**src/rtl/uart_rx_oversample_if.sv**
```systemverilog
// Serial receive bundle: raw line in, received byte and status strobes out.
// The master side drives the line; the receiver takes the slave side.
interface uart_rx_oversample_if;
  logic       i_Rx;
  logic [7:0] o_Data;
  logic       o_fDone;
  logic       o_fErr;
  logic       o_fBusy;

  modport master (
    output i_Rx,
    input  o_Data,
    input  o_fDone,
    input  o_fErr,
    input  o_fBusy
  );

  modport slave (
    input  i_Rx,
    output o_Data,
    output o_fDone,
    output o_fErr,
    output o_fBusy
  );
endinterface

```
**src/rtl/uart_rx_oversample.sv**
```systemverilog
// 8N1 UART receiver with two-flop synchroniser and mid-bit sampling.
// Glitchy starts and bad stop bits never produce an o_fDone strobe.
module uart_rx_oversample #(
  parameter int CLKS_PER_BIT = 434
) (
  input logic            i_Clk,
  input logic            i_Rst,
  uart_rx_oversample_if.slave bus
);
  localparam int N  = CLKS_PER_BIT;
  localparam int H  = N / 2;
  localparam int CW = $clog2(N);

  localparam logic [CW-1:0] LastCnt = CW'(N - 1);
  localparam logic [CW-1:0] HalfCnt = CW'(H - 1);

  typedef enum logic [2:0] {
    IDLE,
    START,
    DATA,
    STOP,
    WAIT_HIGH
  } state_t;

  state_t        state, state_n;
  logic [1:0]    sync;
  logic          rx_s;
  logic [CW-1:0] cnt, cnt_n;
  logic [2:0]    idx, idx_n;
  logic [7:0]    shreg, shreg_n;
  logic [7:0]    data, data_n;
  logic          done, done_n;
  logic          err, err_n;

  assign rx_s = sync[1];

  always_ff @(posedge i_Clk) begin
    if (i_Rst) begin
      sync  <= 2'b11;
      state <= IDLE;
      cnt   <= '0;
      idx   <= '0;
      shreg <= '0;
      data  <= '0;
      done  <= 1'b0;
      err   <= 1'b0;
    end else begin
      sync  <= {sync[0], bus.i_Rx};
      state <= state_n;
      cnt   <= cnt_n;
      idx   <= idx_n;
      shreg <= shreg_n;
      data  <= data_n;
      done  <= done_n;
      err   <= err_n;
    end
  end

  always_comb begin
    state_n = state;
    cnt_n   = cnt;
    idx_n   = idx;
    shreg_n = shreg;
    data_n  = data;
    done_n  = 1'b0;
    err_n   = 1'b0;
    unique case (state)
      IDLE: begin
        if (!rx_s) begin
          state_n = START;
          cnt_n   = '0;
        end
      end
      START: begin
        if (cnt == HalfCnt) begin
          cnt_n = '0;
          idx_n = '0;
          // a start edge that is high again at mid-bit was noise
          state_n = rx_s ? IDLE : DATA;
        end else begin
          cnt_n = cnt + 1'b1;
        end
      end
      DATA: begin
        if (cnt == LastCnt) begin
          shreg_n = {rx_s, shreg[7:1]};
          cnt_n   = '0;
          idx_n   = idx + 1'b1;
          if (idx == 3'd7) state_n = STOP;
        end else begin
          cnt_n = cnt + 1'b1;
        end
      end
      STOP: begin
        if (cnt == LastCnt) begin
          cnt_n = '0;
          if (rx_s) begin
            data_n  = shreg;
            done_n  = 1'b1;
            state_n = IDLE;
          end else begin
            err_n   = 1'b1;
            state_n = WAIT_HIGH;
          end
        end else begin
          cnt_n = cnt + 1'b1;
        end
      end
      WAIT_HIGH: begin
        if (rx_s) state_n = IDLE;
      end
      default: state_n = IDLE;
    endcase
  end

  assign bus.o_Data  = data;
  assign bus.o_fDone = done;
  assign bus.o_fErr  = err;
  assign bus.o_fBusy = (state != IDLE);
endmodule

```
**src/flat_wrapper.sv**
```systemverilog
// flat-port wrapper written by rule: the top's interface ports become plain ports
module uart_rx_oversample_flat 
#(
  parameter int CLKS_PER_BIT = 434
)
  (i_Clk, i_Rst, bus_i_Rx, bus_o_Data, bus_o_fDone, bus_o_fErr, bus_o_fBusy);
  uart_rx_oversample_if bus_i ();
  input logic i_Clk;
  input logic i_Rst;
  input wire logic [$bits(bus_i.i_Rx)-1:0] bus_i_Rx;
  output wire logic [$bits(bus_i.o_Data)-1:0] bus_o_Data;
  output wire logic [$bits(bus_i.o_fDone)-1:0] bus_o_fDone;
  output wire logic [$bits(bus_i.o_fErr)-1:0] bus_o_fErr;
  output wire logic [$bits(bus_i.o_fBusy)-1:0] bus_o_fBusy;
  assign bus_i.i_Rx = bus_i_Rx;
  assign bus_o_Data = bus_i.o_Data;
  assign bus_o_fDone = bus_i.o_fDone;
  assign bus_o_fErr = bus_i.o_fErr;
  assign bus_o_fBusy = bus_i.o_fBusy;
  uart_rx_oversample #(.CLKS_PER_BIT(CLKS_PER_BIT)) u_core (.i_Clk(i_Clk), .i_Rst(i_Rst), .bus(bus_i));
endmodule
```
**config.mk**
```make
export PLATFORM = asap7
export DESIGN_NAME = uart_rx_oversample_flat
export DESIGN_NICKNAME = d
export VERILOG_FILES = /design/src/rtl/uart_rx_oversample_if.sv /design/src/rtl/uart_rx_oversample.sv /design/src/flat_wrapper.sv
export SDC_FILE = /design/constraint.sdc
export NUM_CORES = 1
export LEC_CHECK = 0
export BUFFER_PORTS_ARGS = -buffer_cell BUFx4_ASAP7_75t_R
export CAP_MARGIN = 5
export CORE_MARGIN = 3
export CORE_UTILIZATION = 40
export CORNER = BC
export DETAILED_ROUTE_END_ITERATION = 7
export SETUP_SLACK_MARGIN = 20.0
export SLEW_MARGIN = 20
export SYNTH_ARGS = -nofsm -noshare
export SYNTH_HDL_FRONTEND = slang
export SYNTH_SLANG_ARGS = --single-unit
```
**constraint.sdc**
```tcl
# times in ps, capacitances in fF
create_clock -name i_Clk -period 220 [get_ports i_Clk]
set_input_delay 33 -clock i_Clk [delete_from_list [all_inputs] [get_ports i_Clk]]
set_output_delay 33 -clock i_Clk [all_outputs]
set_load 1 [all_outputs]
```
==> results of run 1 <==
[power groups by stage]
| stage | Combinational [mW] | Sequential [mW] | Clock [mW] |
|---|---|---|---|
| floorplan | 0.0831 | 0.264 | 0 |
| global placement | 0.0877 | 0.268 | 0 |
| detailed placement | 0.0886 | 0.268 | 0 |
| CTS | 0.0901 | 0.259 | 0.152 |
| global route | 0.0987 | 0.259 | 0.158 |
| finish | 0.0941 | 0.258 | 0.150 |
[final cells by class]
cell class | count | area (um^2)
clock buffers | 7 | 0.714
fillers | 299 | 31.0
inverters | 29 | 1.28
multi-input cells | 113 | 12.2
flip-flops and latches | 35 | 10.2
well taps | 56 | 1.63
repair buffers | 26 | 2.58
[flip-flops by register name (all words and copies together) (netlist names)]
signal	flops
u_core.idx	3
u_core.bus.o_Data	8
u_core.state	3
u_core.cnt	9
u_core.bus.o_fErr	1
u_core.bus.o_fDone	1
u_core.sync	2
u_core.shreg	8
[worst register-to-register path, stage by stage (launching register included)]
cell      delay [ps]
DFFHQNx2          54
BUFx3             23
AND2x2            18
AO211x2           25
OR4x1             32
XNOR2x2           22
AND2x2            14
[cell usage after synthesis (2+ instances only)]
cell,n,area (um^2)
AND5x1,2,0.233
NOR2x1,6,0.525
AND2x2,4,0.350
OR3x1,8,0.700
OAI21x1,2,0.233
AOI21x1,2,0.233
OR4x1,4,0.408
AND3x1,7,0.612
BUFx6f,4,0.583
OR2x2,5,0.437
DFFHQNx1,35,10.2
NAND2x1,25,2.19
AOI211x1,2,0.350
BUFx12f,2,0.525
BUFx2,3,0.219
AND4x1,4,0.408
OA211x2,18,2.10
XNOR2x2,3,0.481
INVx1,28,1.22
OR5x1,4,0.467
AO21x1,4,0.350
OAI22x1,2,0.292
OA21x2,3,0.306
[routing by layer]
layer  GRT usage (%)  wire [um]  share of wire, %
M2              5.99        178                43
M4              1.18         24               5.8
M3              5.16        203                49
M5             0.722         11               2.6
M6                 0          0                 0
M7                 0          0                 0
[placed cells by master, fill, tap and decap left out, types with 2 or more instances in the layout]
| cell type | count |
|---|---|
| NOR2x1 | 5 |
| NAND2x1 | 25 |
| BUFx3 | 11 |
| OA211x2 | 18 |
| BUFx4 | 13 |
| DFFHQNx1 | 32 |
| AO21x1 | 4 |
| AND5x1 | 2 |
| OA21x2 | 3 |
| XNOR2x2 | 3 |
| OAI22x1 | 2 |
| AND3x1 | 7 |
| OR2x2 | 5 |
| DFFHQNx2 | 3 |
| BUFx6f | 2 |
| AOI211x1 | 2 |
| OR4x1 | 4 |
| OR3x1 | 8 |
| OAI21x1 | 2 |
| OR5x1 | 3 |
| BUFx2 | 5 |
| AOI21x1 | 2 |
| AND4x1 | 4 |
| INVx1 | 28 |
| AND2x2 | 4 |
[logic make-up after synthesis]
logic type / after synthesis
buffers and inverters: 40
AND/OR/NAND/NOR: 71
XOR/XNOR: 5
AO/OA/AOI/OAI: 37
flip-flops: 35
[worst min path at each step]
stage	end	cells after the start
floorplan	u_core.sync[1]$_SDFF_PP1_	1
global placement	u_core.sync[1]$_SDFF_PP1_	1
detailed placement	u_core.sync[1]$_SDFF_PP1_	1
CTS	u_core.idx[1]$_SDFFE_PP0P_	2
global route	u_core.idx[1]$_SDFFE_PP0P_	2
finish	u_core.idx[1]$_SDFFE_PP0P_	2
[what timing repair did]
item | CTS | global route
pin swaps | 0 | 3
endpoints found under the setup margin | 20 | 20
setup buffers | 0 | 4
resized for setup | 5 | 7
==> results.md, run 1 <==
* P_leak at 19.0 nW
* Ys flop type: DFFHQNx1
* Worst path cell trace: BUFx3 -> AND2x2 -> AO211x2 -> OR4x1 -> XNOR2x2 -> AND2x2
* RSZ-0062 raised after global routing: yes
* Post-route cell area at 28.6 um^2
* Max Cap Violations at 0
* Final worst slack at 24.4 ps
* Pint at 0.367 mW
* Die span in y at 13.9 um
* FF-to-FF path depth at 6
* Combinational share of power at 18.8%
* CP required at 250 ps
* Post-synthesis sequential area ratio at 40.7%
* Worst min-delay path category: in -> reg
* Die area at 194 um^2
* Initial DRC count at 42
* Levels on crit path at 6
* Synthesized area per cell at 0.133 um^2
* CP Max Fanout at 7
* Ant. Diodes at 0
* Adder-Cell Fraction of Synth Area at 0%
* CP Launch Type: flop
* Vias in the first global route at 1552
* Crit path from: u_core.state[0]$_SDFFE_PP0P_
* Asr flop ratio synth at 0%
* DRC at 0
* Max transition margin at 87.0%
* CTS HTree Levels at 2
* Clk sinks at 35
* Routed via count at 1603
* Initial core utilization at 42.1%
* Via density at 6.03
* WP data arrival at 225 ps
* Layout Cells excl Fill at 266
* Critical R2R Launch: u_core.state[0]$_SDFFE_PP0P_
* Run status: finished, final reports clean
* Worst slew pin tran at 41.7 ps
* Hold_sp: i_Rst
* Worst skew pair latency at 37 ps
* Clk pwr share at 29.9%
* Period minus WS final at 196 ps
* Core Util, Final at 48.0%
* Setup-failing EPs final at 0
* # IOs at 14
* Final hold viol count at 0
* Global-route wire length before repair at 692 um
* Setup TNS at 0 ps
* Post-DP HPWL at 308 um
* CTS buffer count at 5
* Kind of critical path: reg -> reg
* Switching part of the total at 26.9%
* Slew Viols, Final at 0
* Compound-Gate Fraction of Synth Area at 18.4%
* First-pass DRT Iterations at 4
* WL final at 417 um
* Post-synthesis xor/xnor area fraction at 3.25%
* Nets@finish at 213
* Post-Syn Nets at 191
* Post-synthesis cell type count at 34
* Clock Skew at 2.87 ps
* Area grow syn2layout at 14.1%
* Largest net degree at the start of global routing at 20
* Overflow after GRT at 0
* Most used cell, CP: AND2x2
* Largest delay contributor family on the critical path: simple AND/OR/NAND/NOR gates
* Pwr Density at 17500 nW/um^2
* Endpoint type of the worst setup path: flop
* Largest family of logic cells by synthesized area: simple AND/OR/NAND/NOR gates
* Root Buffer: BUFx2
* Final Power at 0.502 mW
* Hold slack at 9.76 ps
* Sum of buffers and inverters on the critical path at 1
* Clock tree buffer depth at 2
* Placer Congestion at 0.534
* Mapped Cells at 188
* Maximum clock rate at 5.11 GHz
* Simple-gate portion of the synthesized area at 26.5%
* CP peak stage delay at 54 ps
* Pre-CTS WS at 14.4 ps
* Die W at 13.9 um
* Critical Path Sink: u_core.cnt[8]$_SDFFE_PP0P_
* Placed insts at 255
* R2R setup slack at 24 ps
* # hold bufs at CTS at 0
* Critical path's slowest cell: DFFHQNx2
* Switch Pwr at 0.135 mW
* CTS tree: built
* Yosys warns at 1
* Worst R2R End: u_core.cnt[8]$_SDFFE_PP0P_
* Row Count at 28
* Maximum VDD drop at 0.00353 V
* Mapped Area at 25.1 um^2
* Flop pwr share at 51.4%
* Port Buffer Count at 13
* Clk slew on worst S/H paths at 23 ps
* Routed WL per cell at 1.57 um
* Std-Cell Core Area at 59.6 um^2
* GRT Total Usage at 2.70%
* Final critical-path share of the clock period at 88.9%
* Area post-placement at 27.3 um^2
* Share of post-route cells with drive strength above 1 at 36.2%
* Seq cells post-synth at 35
* DRT antenna net count at 0
(Power assumes the default switching activity.)
==> run 2: changes to the inputs <==
--- a/config.mk
+++ b/config.mk
@@ -11,6 +11,7 @@
 export CORE_UTILIZATION = 40
 export CORNER = BC
 export DETAILED_ROUTE_END_ITERATION = 7
+export REMOVE_ABC_BUFFERS = 1
 export SETUP_SLACK_MARGIN = 20.0
 export SLEW_MARGIN = 20
 export SYNTH_ARGS = -nofsm -noshare
==> results.md, run 2 (synthesis results as in run 1) <==
* Clk slew on worst S/H paths at 24 ps
* Most frequent cells in the layout: DFFHQNx1 (33), INVx1 (27), NAND2x1 (25)
* Ant. Diodes at 0
* Post-DP HPWL at 301 um
* Placer Congestion at 0.534
* Routed via count at 1621
* M3 routed WL at 199 um
* Reg area at 10.2 um^2
* Kind of critical path: reg -> reg
* Final critical-path share of the clock period at 88.8%
* Share of post-route cells with drive strength above 1 at 36.6%
* Worst skew pair latency at 38 ps
* Flop pwr share at 46.4%
* Port Buffer Count at 13
* CTS buffer count at 5
* First-pass DRT Iterations at 2
* Worst min-delay path category: in -> reg
* Std-Cell Core Area at 59.6 um^2
* Filler Cells Inserted at 303
* CP required at 250 ps
* Setup-failing EPs final at 0
* DRC at 0
* Via density at 6.03
* Period minus WS final at 195 ps
* Maximum clock rate at 5.12 GHz
* Run status: finished, final reports clean
* Row Count at 28
* Nets@finish at 215
* Largest net degree at the start of global routing at 20
* Largest register FFs at 9
* Pwr Density at 19100 nW/um^2
* Max Cap Violations at 0
* Worst slew pin tran at 41.4 ps
* Die area at 194 um^2
* Clk sinks at 35
* Clock Skew at 2.77 ps
* Root Buffer: BUFx2
* Area post-placement at 27.4 um^2
* Routed WL per cell at 1.55 um
* # hold bufs at CTS at 0
* Endpoint type of the worst setup path: flop
* Multi-input logic area at 12.1 um^2
* P_leak at 19.2 nW
* CP Max Fanout at 13
* Switching part of the total at 25.6%
* Largest Register: u_core.cnt
* Post-route cell area at 29.0 um^2
* # IOs at 14
* Die span in y at 13.9 um
* WL final at 416 um
* Pint at 0.412 mW
* Maximum VDD drop at 0.00510 V
* Overflow after GRT at 0
* Pre-CTS WS at 14.2 ps
* Most common cell after layout, fill and taps aside: DFFHQNx1
* WP data arrival at 225 ps
* GRT Total Usage at 2.61%
* DRT antenna net count at 0
* Max transition margin at 87.1%
* Die W at 13.9 um
* RSZ-0062 raised after global routing: no
* CTS tree: built
* CP Launch Type: flop
* Global-route wire length before repair at 667 um
* Clock tree buffer depth at 2
* Combinational share of power at 18.2%
* Switch Pwr at 0.142 mW
* DR WL M4 at 26 um
* Final worst slack at 24.6 ps
* Slew Viols, Final at 0
* Vias in the first global route at 1456
* Final hold viol count at 0
* Initial core utilization at 42.1%
* Initial DRC count at 25
* CTS HTree Levels at 2
* Area grow syn2layout at 15.7%
* Wire length on M2 at 180 um
* Clk pwr share at 35.5%
[run 2: per-stage QoR]
step	setup TNS, ps	instances	total power [mW]	utilization, %	hold WS (ps)
finish	0	269	0.554	48.7	9.01
global route	0	269	0.569	48.7	6.54
CTS	0	264	0.547	47.8	7.64
detailed placement	0	256	0.356	46.0	30.9
global placement	0	256	0.356	46.0	31.3
floorplan	-18.4	177	0.340	-	28.0
[run 2: power groups by stage]
stage	Combinational [mW]	Clock, mW	Sequential, mW
2_1_floorplan	0.0689	0	0.271
3_3_place_gp	0.0880	0	0.268
3_5_place_dp	0.0879	0	0.269
4_1_cts	0.0886	0.199	0.259
5_1_grt	0.105	0.206	0.258
6_report	0.101	0.197	0.257
[run 2: what timing repair did]
item                                    CTS  global route
setup buffers                             0             5
endpoints found under the setup margin   10            15
cloned                                    0             0
pin swaps                                 0             1
resized for setup                         3             4
[run 2: path summary, 6_finish.rpt]
kind / from / to / slack [ps] / depth (start not counted)
setup / recovery: u_core.state[1]$_SDFFE_PP0P_ / u_core.idx[2]$_SDFFE_PP0P_ / 25 / 7
setup reg to reg: u_core.state[1]$_SDFFE_PP0P_ / u_core.idx[2]$_SDFFE_PP0P_ / 25 / 7
hold reg to reg: u_core.sync[0]$_SDFF_PP1_ / u_core.sync[1]$_SDFF_PP1_ / 32 / 1
hold / removal: i_Rst / u_core.idx[1]$_SDFFE_PP0P_ / 9 / 2
[run 2: area by class of cell]
type / count / area share, %
clock buffer: 8 / 3.56
timing repair buffer: 28 / 9.29
multi-input combinational: 113 / 41.8
tap: 56 / 5.62
sequential: 35 / 35.2
inverter: 29 / 4.47
[run 2: critical path, stage by stage, from the launching register on]
cell	delay, ps
DFFHQNx1	39
BUFx4f	22
XNOR2x1	19
OR4x1	28
AO221x1	25
BUFx3	17
OR3x1	22
AOI211x1	10
[run 2: metal layers]
metal  global-route usage [%]  vias up  part of all wire [%]
M1                          -      684                     -
M7                          0        -                     0
M5                      0.846        0                   2.4
M2                       5.96      857                    43
M3                       4.75       64                    48
M4                       1.16       16                   6.3
M6                          0        0                     0
==> run 3: changes to the inputs <==
--- a/config.mk
+++ b/config.mk
@@ -11,6 +11,7 @@
 export CORE_UTILIZATION = 40
 export CORNER = BC
 export DETAILED_ROUTE_END_ITERATION = 7
+export MAX_ROUTING_LAYER = M5
 export REMOVE_ABC_BUFFERS = 1
 export SETUP_SLACK_MARGIN = 20.0
 export SLEW_MARGIN = 20
==> results.md, run 3 (synthesis results as in run 1) <==
* Core Util, Final at 48.7%
* Routed WL per cell at 1.54 um
* Area grow syn2layout at 15.7%
* Final critical-path share of the clock period at 88.7%
* Filler Cells Inserted at 303
* # IOs at 14
* Clk slew on worst S/H paths at 24 ps
* Final worst slack at 24.8 ps
* Die W at 13.9 um
* Run status: finished, final reports clean
* Largest Register: u_core.cnt
* RSZ-0062 raised after global routing: yes
* CP peak stage delay at 39 ps
* DRT antenna net count at 0
* WP data arrival at 225 ps
* CP Launch Type: flop
* Worst path cell trace: BUFx4f -> XNOR2x1 -> OR4x1 -> AO221x1 -> BUFx3 -> OR3x1 -> AOI211x1
* Slew Viols, Final at 0
* Initial DRC count at 22
* Port Buffer Count at 13
* GRT Total Usage at 3.39%
* Area post-placement at 27.4 um^2
* Period minus WS final at 195 ps
* Post-route cell area at 29.0 um^2
* Clk sinks at 35
* Most frequent cells in the layout: DFFHQNx1 (33), INVx1 (27), NAND2x1 (25)
* WL final at 415 um
* Initial core utilization at 42.1%
* CTS buffer count at 5
* Max transition margin at 87.3%
* Largest register FFs at 9
* Max Cap Violations at 0
* Post-DP HPWL at 301 um
* Root Buffer: BUFx2
* Most common cell after layout, fill and taps aside: DFFHQNx1
* CTS HTree Levels at 2
* Ant. Diodes at 0
* Setup TNS at 0 ps
* Placer Congestion at 0.548
* Worst skew pair latency at 38 ps
* CTS tree: built
* Overflow after GRT at 0
* Endpoint type of the worst setup path: flop
* Maximum VDD drop at 0.00510 V
* Critical path's slowest cell: DFFHQNx1
* Setup-failing EPs final at 0
* Global-route wire length before repair at 666 um
* Clock Skew at 2.81 ps
* Largest net degree at the start of global routing at 20
* Kind of critical path: reg -> reg
* Final hold viol count at 0
* Pre-CTS WS at 14.1 ps
* Via density at 6.01
* First-pass DRT Iterations at 3
* Nets@finish at 215
* Die area at 194 um^2
* Std-Cell Core Area at 59.6 um^2
* Share of post-route cells with drive strength above 1 at 36.6%
* Die span in y at 13.9 um
* Routed via count at 1617
* P_leak at 19.2 nW
* CP Max Fanout at 13
* DRC at 0
* Pwr Density at 19100 nW/um^2
* Vias in the first global route at 1453
* Worst slew pin tran at 40.5 ps
* CP required at 250 ps
* Clock tree buffer depth at 2
* Maximum clock rate at 5.12 GHz
* Worst min-delay path category: in -> reg
* # hold bufs at CTS at 0
* Row Count at 28
-- run 3: cell counts in the layout (fill, tap and decap cells not counted) --
Identical to the previous run, type by type.
-- run 3: layout make-up --
| cell class | instances | area (um^2) | share of cell area (%) |
|---|---|---|---|
| timing repair buffer | 28 | 2.70 | 9.29 |
| tap | 56 | 1.63 | 5.62 |
| inverter | 29 | 1.30 | 4.47 |
| clock buffer | 8 | 1.04 | 3.56 |
| multi-input combinational | 113 | 12.1 | 41.8 |
| sequential | 35 | 10.2 | 35.2 |
-- run 3: stage by stage --
stage	cells	hold WS, ps	power, mW
after floorplan	177	28.0	0.340
after global placement	256	31.3	0.356
after detailed placement	256	30.9	0.356
after CTS	264	7.63	0.547
after global routing	269	6.48	0.568
final	269	8.84	0.554
-- run 3: worst paths after layout --
path                                      from                          to  slack (ps)  cells after the start
hold / removal                           i_Rst  u_core.idx[1]$_SDFFE_PP0P_           9                      2
setup / recovery  u_core.state[1]$_SDFFE_PP0P_  u_core.idx[2]$_SDFFE_PP0P_          25                      7
setup reg to reg  u_core.state[1]$_SDFFE_PP0P_  u_core.idx[2]$_SDFFE_PP0P_          25                      7
hold reg to reg      u_core.sync[0]$_SDFF_PP1_   u_core.sync[1]$_SDFF_PP1_          32                      1
-- run 3: routing by layer --
metal	track usage, %	routed length (um)	vias to the layer above
M7	-	0	-
M3	4.75	197	62
M6	-	0	0
M4	1.16	27	16
M2	5.94	179	854
M1	-	-	685
M5	0.846	10	0
-- run 3: worst max-delay path, delay by kind of cell, from the launching register on --
kind / cells / cell delay, ps
XOR/XNOR: 1 / 19
AND/OR/NAND/NOR: 2 / 50
flip-flops: 1 / 39
buffers and inverters: 2 / 39
AO/OA/AOI/OAI: 2 / 35
-- run 3: what timing repair did --
action | CTS | global route
setup endpoints to repair | 10 | 15
resized for setup | 3 | 4
pin swaps | 0 | 1
setup buffers | 0 | 5
-- run 3: power breakdown --
part / internal [mW] / switching (mW)
combinational: 0.0511 / 0.0494
sequential: 0.248 / 0.00845
clock: 0.113 / 0.0839
total: 0.412 / 0.142
